--- src/rtl/imem_loader_if.sv ---
// Byte-stream input and instruction-memory write port of the boot loader.
// The host side drives the stream; the loader side drives the write port.
interface imem_loader_if #(
  parameter int N  = 32,
  parameter int AW = 5
);
  logic          byte_valid;
  logic [7:0]    byte_in;
  logic          byte_ready;
  logic          wr_en;
  logic [AW-1:0] wr_addr;
  logic [N-1:0]  wr_data;

  modport master (
    output byte_valid, byte_in,
    input  byte_ready, wr_en, wr_addr, wr_data
  );

  modport slave (
    input  byte_valid, byte_in,
    output byte_ready, wr_en, wr_addr, wr_data
  );
endinterface

--- src/rtl/imem_loader.sv ---
// Boot-time instruction-memory loader: assembles big-endian words from a byte
// stream, writes them from address 0 upward, then verifies an XOR checksum.
module imem_loader #(
  parameter int N     = 32,
  parameter int DEPTH = 32,
  parameter int AW    = 5
) (
  input  logic          clk,
  input  logic          reset,
  input  logic          start,
  input  logic [AW:0]   load_len,
  imem_loader_if.slave  bus,
  output logic          cpu_hold,
  output logic          busy,
  output logic          done,
  output logic          err
);

  typedef enum logic [2:0] {
    IDLE,
    RECV,
    WRITE,
    CHECK,
    DONE,
    ERR
  } state_t;

  localparam logic [AW:0] DEPTH_L = (AW+1)'(DEPTH);

  state_t       state, state_n;
  logic [AW:0]  ptr;
  logic [AW:0]  len_q;
  logic [1:0]   bcnt;
  logic [N-1:0] csum;
  logic [N-1:0] shreg;
  logic         accept;
  logic         len_ok;

  assign accept = bus.byte_valid && (state == RECV);
  assign len_ok = (load_len <= DEPTH_L);

  always_ff @(posedge clk) begin
    if (reset) state <= IDLE;
    else       state <= state_n;
  end

  always_comb begin
    state_n = state;
    case (state)
      IDLE, DONE, ERR: begin
        if (start) state_n = len_ok ? RECV : ERR;
      end
      RECV: begin
        // The word completing past the program length is the checksum.
        if (accept && (bcnt == 2'd3)) state_n = (ptr < len_q) ? WRITE : CHECK;
      end
      WRITE:   state_n = RECV;
      CHECK:   state_n = (shreg == csum) ? DONE : ERR;
      default: state_n = IDLE;
    endcase
  end

  always_ff @(posedge clk) begin
    if (reset) begin
      ptr   <= '0;
      len_q <= '0;
      bcnt  <= '0;
      csum  <= '0;
      shreg <= '0;
    end else begin
      case (state)
        IDLE, DONE, ERR: begin
          if (start && len_ok) begin
            ptr   <= '0;
            len_q <= load_len;
            bcnt  <= '0;
            csum  <= '0;
          end
        end
        RECV: begin
          if (accept) begin
            shreg <= {shreg[N-9:0], bus.byte_in};
            bcnt  <= bcnt + 2'd1;
          end
        end
        WRITE: begin
          csum <= csum ^ shreg;
          ptr  <= ptr + 1'b1;
        end
        default: ;
      endcase
    end
  end

  // Every output is a decode of registered state; nothing depends on byte_valid.
  always_comb begin
    bus.byte_ready = (state == RECV);
    bus.wr_en      = (state == WRITE);
    bus.wr_addr    = ptr[AW-1:0];
    bus.wr_data    = shreg;
    cpu_hold       = (state != DONE);
    busy           = (state == RECV) || (state == WRITE) || (state == CHECK);
    done           = (state == DONE);
    err            = (state == ERR);
  end

endmodule

--- src/flat_wrapper.sv ---
// flat-port wrapper written by rule: the top's interface ports become plain ports
module imem_loader_flat 
#(
  parameter int N     = 32,
  parameter int DEPTH = 32,
  parameter int AW    = 5
)
  (clk, reset, start, load_len, cpu_hold, busy, done, err, bus_byte_valid, bus_byte_in, bus_byte_ready, bus_wr_en, bus_wr_addr, bus_wr_data);
  imem_loader_if #(.N(N), .AW(AW)) bus_i ();
  input  logic clk;
  input  logic reset;
  input  logic start;
  input  logic [AW:0] load_len;
  output logic cpu_hold;
  output logic busy;
  output logic done;
  output logic err;
  input wire logic [$bits(bus_i.byte_valid)-1:0] bus_byte_valid;
  input wire logic [$bits(bus_i.byte_in)-1:0] bus_byte_in;
  output wire logic [$bits(bus_i.byte_ready)-1:0] bus_byte_ready;
  output wire logic [$bits(bus_i.wr_en)-1:0] bus_wr_en;
  output wire logic [$bits(bus_i.wr_addr)-1:0] bus_wr_addr;
  output wire logic [$bits(bus_i.wr_data)-1:0] bus_wr_data;
  assign bus_i.byte_valid = bus_byte_valid;
  assign bus_i.byte_in = bus_byte_in;
  assign bus_byte_ready = bus_i.byte_ready;
  assign bus_wr_en = bus_i.wr_en;
  assign bus_wr_addr = bus_i.wr_addr;
  assign bus_wr_data = bus_i.wr_data;
  imem_loader #(.N(N), .DEPTH(DEPTH), .AW(AW)) u_core (.clk(clk), .reset(reset), .start(start), .load_len(load_len), .bus(bus_i), .cpu_hold(cpu_hold), .busy(busy), .done(done), .err(err));
endmodule
--- config.mk ---
export PLATFORM = asap7
export DESIGN_NAME = imem_loader_flat
export DESIGN_NICKNAME = d
export VERILOG_FILES = /design/src/rtl/imem_loader_if.sv /design/src/rtl/imem_loader.sv /design/src/flat_wrapper.sv
export SDC_FILE = /design/constraint.sdc
export NUM_CORES = 1
export LEC_CHECK = 0
export BUFFER_PORTS_ARGS = -buffer_cell BUFx2_ASAP7_75t_R
export CAP_MARGIN = 20
export CORE_MARGIN = 1
export CORE_UTILIZATION = 36
export CORNER = WC
export CTS_BUF_LIST = BUFx8_ASAP7_75t_R
export CTS_CLUSTER_DIAMETER = 50
export DETAILED_ROUTE_END_ITERATION = 10
export HOLD_SLACK_MARGIN = 12.0
export PLACE_DENSITY_LB_ADDON = 0.08
export SYNTH_ARGS = -nofsm -noshare
export SYNTH_HDL_FRONTEND = slang
export SYNTH_SLANG_ARGS = --single-unit
export TNS_END_PERCENT = 20
--- constraint.sdc ---
# times in ps, capacitances in fF
create_clock -name clk -period 560 [get_ports clk]
set_input_delay 56 -clock clk [delete_from_list [all_inputs] [get_ports clk]]
set_output_delay 56 -clock clk [all_outputs]
set_load 2 [all_outputs]
==> parameters.txt <==
Parameter                              Value

Status
  Result of the run    complete, no violations

Power and ir drop
  Highest ir drop seen on vdd    0.00112 V
  Pwr per Cell Area    4180 mW/mm^2
  Static leakage power    905 nW

Global routing
  M3 Usage GRT    12.9%
  Highest-utilization routing layer at the global route stage    M2
  Pin count of the biggest net entering global routing    52
  M2 routing resource usage after global routing    16.2%
  Global-route wire length before repair    2070 um
  Via count of the first global-routing pass    4043
  Overflow left after global routing    0
  Global Route Usage Sum    6.80%
  Global-route track usage on M4    1.96%

Drt
  Wire length on M3    620 um
  DR pass1 iterations    2
  Average vias per placed instance    6.89
  Total vias in the final route    4281
  Routed length on M2    594 um
  Wirelength per Cell    2.13 um
  DRT iter0 DRCs    75
  Number of antenna-violating nets in the routed design    0
  Total M4 wirelength after detailed routing    73 um
  Final wirelength    1320 um
  DRC    0

Cells and area
  Share of post-route cells with drive strength above 1    38.6%
  Layout area overhead    6.20%
  Diode insertion count for antenna repair    0
  Count of non-filler cells in the finished layout    621
  Fin nets    539
  Footprint of the multi-input gates    33.2 um^2
  Fillcell total    907
  Sequential Area    23.6 um^2

Clock tree
  Inserted Clock Buffers    9
  Number of sinks handled by clock tree synthesis    81
  CTS Root Buffer Type    BUFx8_ASAP7_75t_R
  Later-pin clock latency in the skew report    76 ps
  Clock slew seen by the registers of the worst setup and hold paths    23 ps
  Maximum buffer depth of the clock tree    2
  H-tree levels    3
  CTS tree    done

Critical path
  Kind of launch point of the worst setup path    register
  Cell depth of the worst flop-to-flop path    6
  CP Class    register to primary output
  Crit end category    primary output
  Crit path DAT    460 ps
  Data required time at the worst endpoint    504 ps
  Maximum fanout count along the critical path    15

Timing
  Time the final worst path needs with I/O delays and setup    516 ps
  Final setup violating endpoints    0
  Transition time at the pin with the least slew margin    218 ps
  Post-route clock period utilization    92.2%
  Maximum clock rate    1940 MHz
  Setup TNS    0 ps
  Number of hold-slack violations in the final timing report    0
  Final number of max-transition violations    0
  Unrepaired setup endpoints after global routing    no
  Final worst slack    43.7 ps
  Worst slew margin relative to its limit    32.0%
  Worst clock skew    4.02 ps

Placed design
  Gpl congestion    0.530
  Half-perimeter wire length after detailed placement    918 um
  Placed cell count    608
  Input/output buffers    60
  Worst slack, placed    93.6 ps

Yosys
  Synthesized netlist cell count    519
  Flip-flop cell with the highest count after synthesis    DFFHQNx1_ASAP7_75t_R
  Post-synth net total    537
  Number of distinct library cells after synthesis    31
  Sequential share of the synthesized area    36.4%
  Fraction of synthesis flops using an asynchronous set or reset pin    0%
  Number of warnings printed during yosys synthesis    1
  Syn avg cell area    0.125 um^2
  Register bit total from synthesis    81
  Syn Std Cell Area    64.9 um^2

Min path
  Min-Delay Path Depth    2
  Hold WC Path Type    input port to register

Die
  Starting density of the core    36.7%
  Standard-cell rows    49
  Die footprint    238 um^2
  Placeable core area    177 um^2
  Die H    15.4 um
  Number of ports placed on the die boundary    61
  X dimension of the die    15.4 um

Flow run
  Reported max-cap violation count    0
## cell usage after synthesis (2+ instances only)
cell type	number	share of area [%]
AO21x1_ASAP7_75t_R	22	3.0
OR2x2_ASAP7_75t_R	2	0.27
OA211x2_ASAP7_75t_R	41	7.4
INVx2_ASAP7_75t_R	2	0.18
NOR2x1_ASAP7_75t_R	3	0.40
AO221x1_ASAP7_75t_R	3	0.67
XOR2x2_ASAP7_75t_R	29	7.2
INVx1_ASAP7_75t_R	49	3.3
AND3x1_ASAP7_75t_R	35	4.7
BUFx3_ASAP7_75t_R	5	0.67
AOI211x1_ASAP7_75t_R	2	0.54
OR4x1_ASAP7_75t_R	14	2.2
OA21x2_ASAP7_75t_R	38	6.0
NAND2x1_ASAP7_75t_R	60	8.1
AOI21x1_ASAP7_75t_R	37	6.6
AND2x2_ASAP7_75t_R	6	0.81
OR3x1_ASAP7_75t_R	7	0.94
OAI21x1_ASAP7_75t_R	2	0.36
MAJx2_ASAP7_75t_R	2	0.40
BUFx6f_ASAP7_75t_R	3	0.67
DFFHQNx1_ASAP7_75t_R	81	36
BUFx2_ASAP7_75t_R	67	7.5
## worst paths after layout
| check | slack [ps] | start | to |
|---|---|---|---|
| max | 44 | u_core.state[2]$_SDFFE_PP0P_ | bus_wr_en |
| min | 24 | reset | u_core.ptr[2]$_SDFFE_PP0P_ |
| max reg2reg | 106 | u_core.state[1]$_SDFFE_PP0P_ | u_core.bcnt[0]$_SDFFE_PP0P_ |
| min reg2reg | 105 | u_core.csum[28]$_SDFFE_PP0P_ | u_core.csum[28]$_SDFFE_PP0P_ |
## cells by family after synthesis
group                      share of synthesized area, %
AOI/OAI and AO/OA                                  24.9
xor gates and xnor gates                           7.43
adders and majority gates                         0.404
and+or+nand+nor                                    18.4
buffers and inverters                              12.5
DFF                                                36.4
## critical path, stage by stage (launching register included)
cell	delay [ps]
DFFHQNx2_ASAP7_75t_R	114
INVx2_ASAP7_75t_R	28
OR3x1_ASAP7_75t_R	86
INVx3_ASAP7_75t_R	24
BUFx2_ASAP7_75t_R	73
BUFx2_ASAP7_75t_R	55
## placed cells by master (no fill, tap or decap), types with 22 or more instances in the layout
cell and count:
AND3x1_ASAP7_75t_R 35, AO21x1_ASAP7_75t_R 22, AOI21x1_ASAP7_75t_R 37, BUFx2_ASAP7_75t_R 63, DFFHQNx1_ASAP7_75t_R 80, INVx1_ASAP7_75t_R 49
NAND2x1_ASAP7_75t_R 60, OA211x2_ASAP7_75t_R 41, OA21x2_ASAP7_75t_R 38, XOR2x2_ASAP7_75t_R 29
## final cells by class
class                      count  area share, %
inverter                      51           3.34
clock buffer                  10           2.54
clock inverter                 3          0.211
tap                           98           4.14
timing repair buffer          67           7.38
sequential                    81           34.3
multi-input combinational    311           48.1
## what timing repair did
action / in CTS / in global routing
hold buffers: 0 / 0
setup buffers: 0 / 0
gates resized for setup: 0 / 1
endpoints found under the setup margin: 0 / 1
## sequential cells by signal (all words and copies together) (netlist names)
register,cells
u_core.len_q,6
u_core.bus.wr_data,32
u_core.ptr,6
u_core.csum,32
u_core.state,3
u_core.bcnt,2
## layer usage
metal / part of all wire (%) / vias up
M1: - / 1714
M2: 45 / 2373
M6: 0 / 0
M5: 2.6 / 0
M7: 0 / -
M3: 47 / 155
M4: 5.5 / 39
## per-stage QoR
stage	total power [W]	utilization, %	hold WS, ps	instance area [um^2]
after floorplan	0.000194	-	93.6	64.9
after global placement	0.000201	37.8	102	67.1
after detailed placement	0.000200	37.8	104	67.1
after CTS	0.000291	38.9	22.1	68.9
after global routing	0.000298	38.9	23.6	69.0
final	0.000288	38.9	24.2	69.0
## power breakdown
group	internal (W)	switching [W]	total [W]
sequential	0.000142	0.00000648	0.000149
clock	0.0000482	0.0000446	0.0000929
combinational	0.0000231	0.0000226	0.0000464
total	0.000214	0.0000737	0.000288
Note: power is estimated with default switching activity, not from simulation.
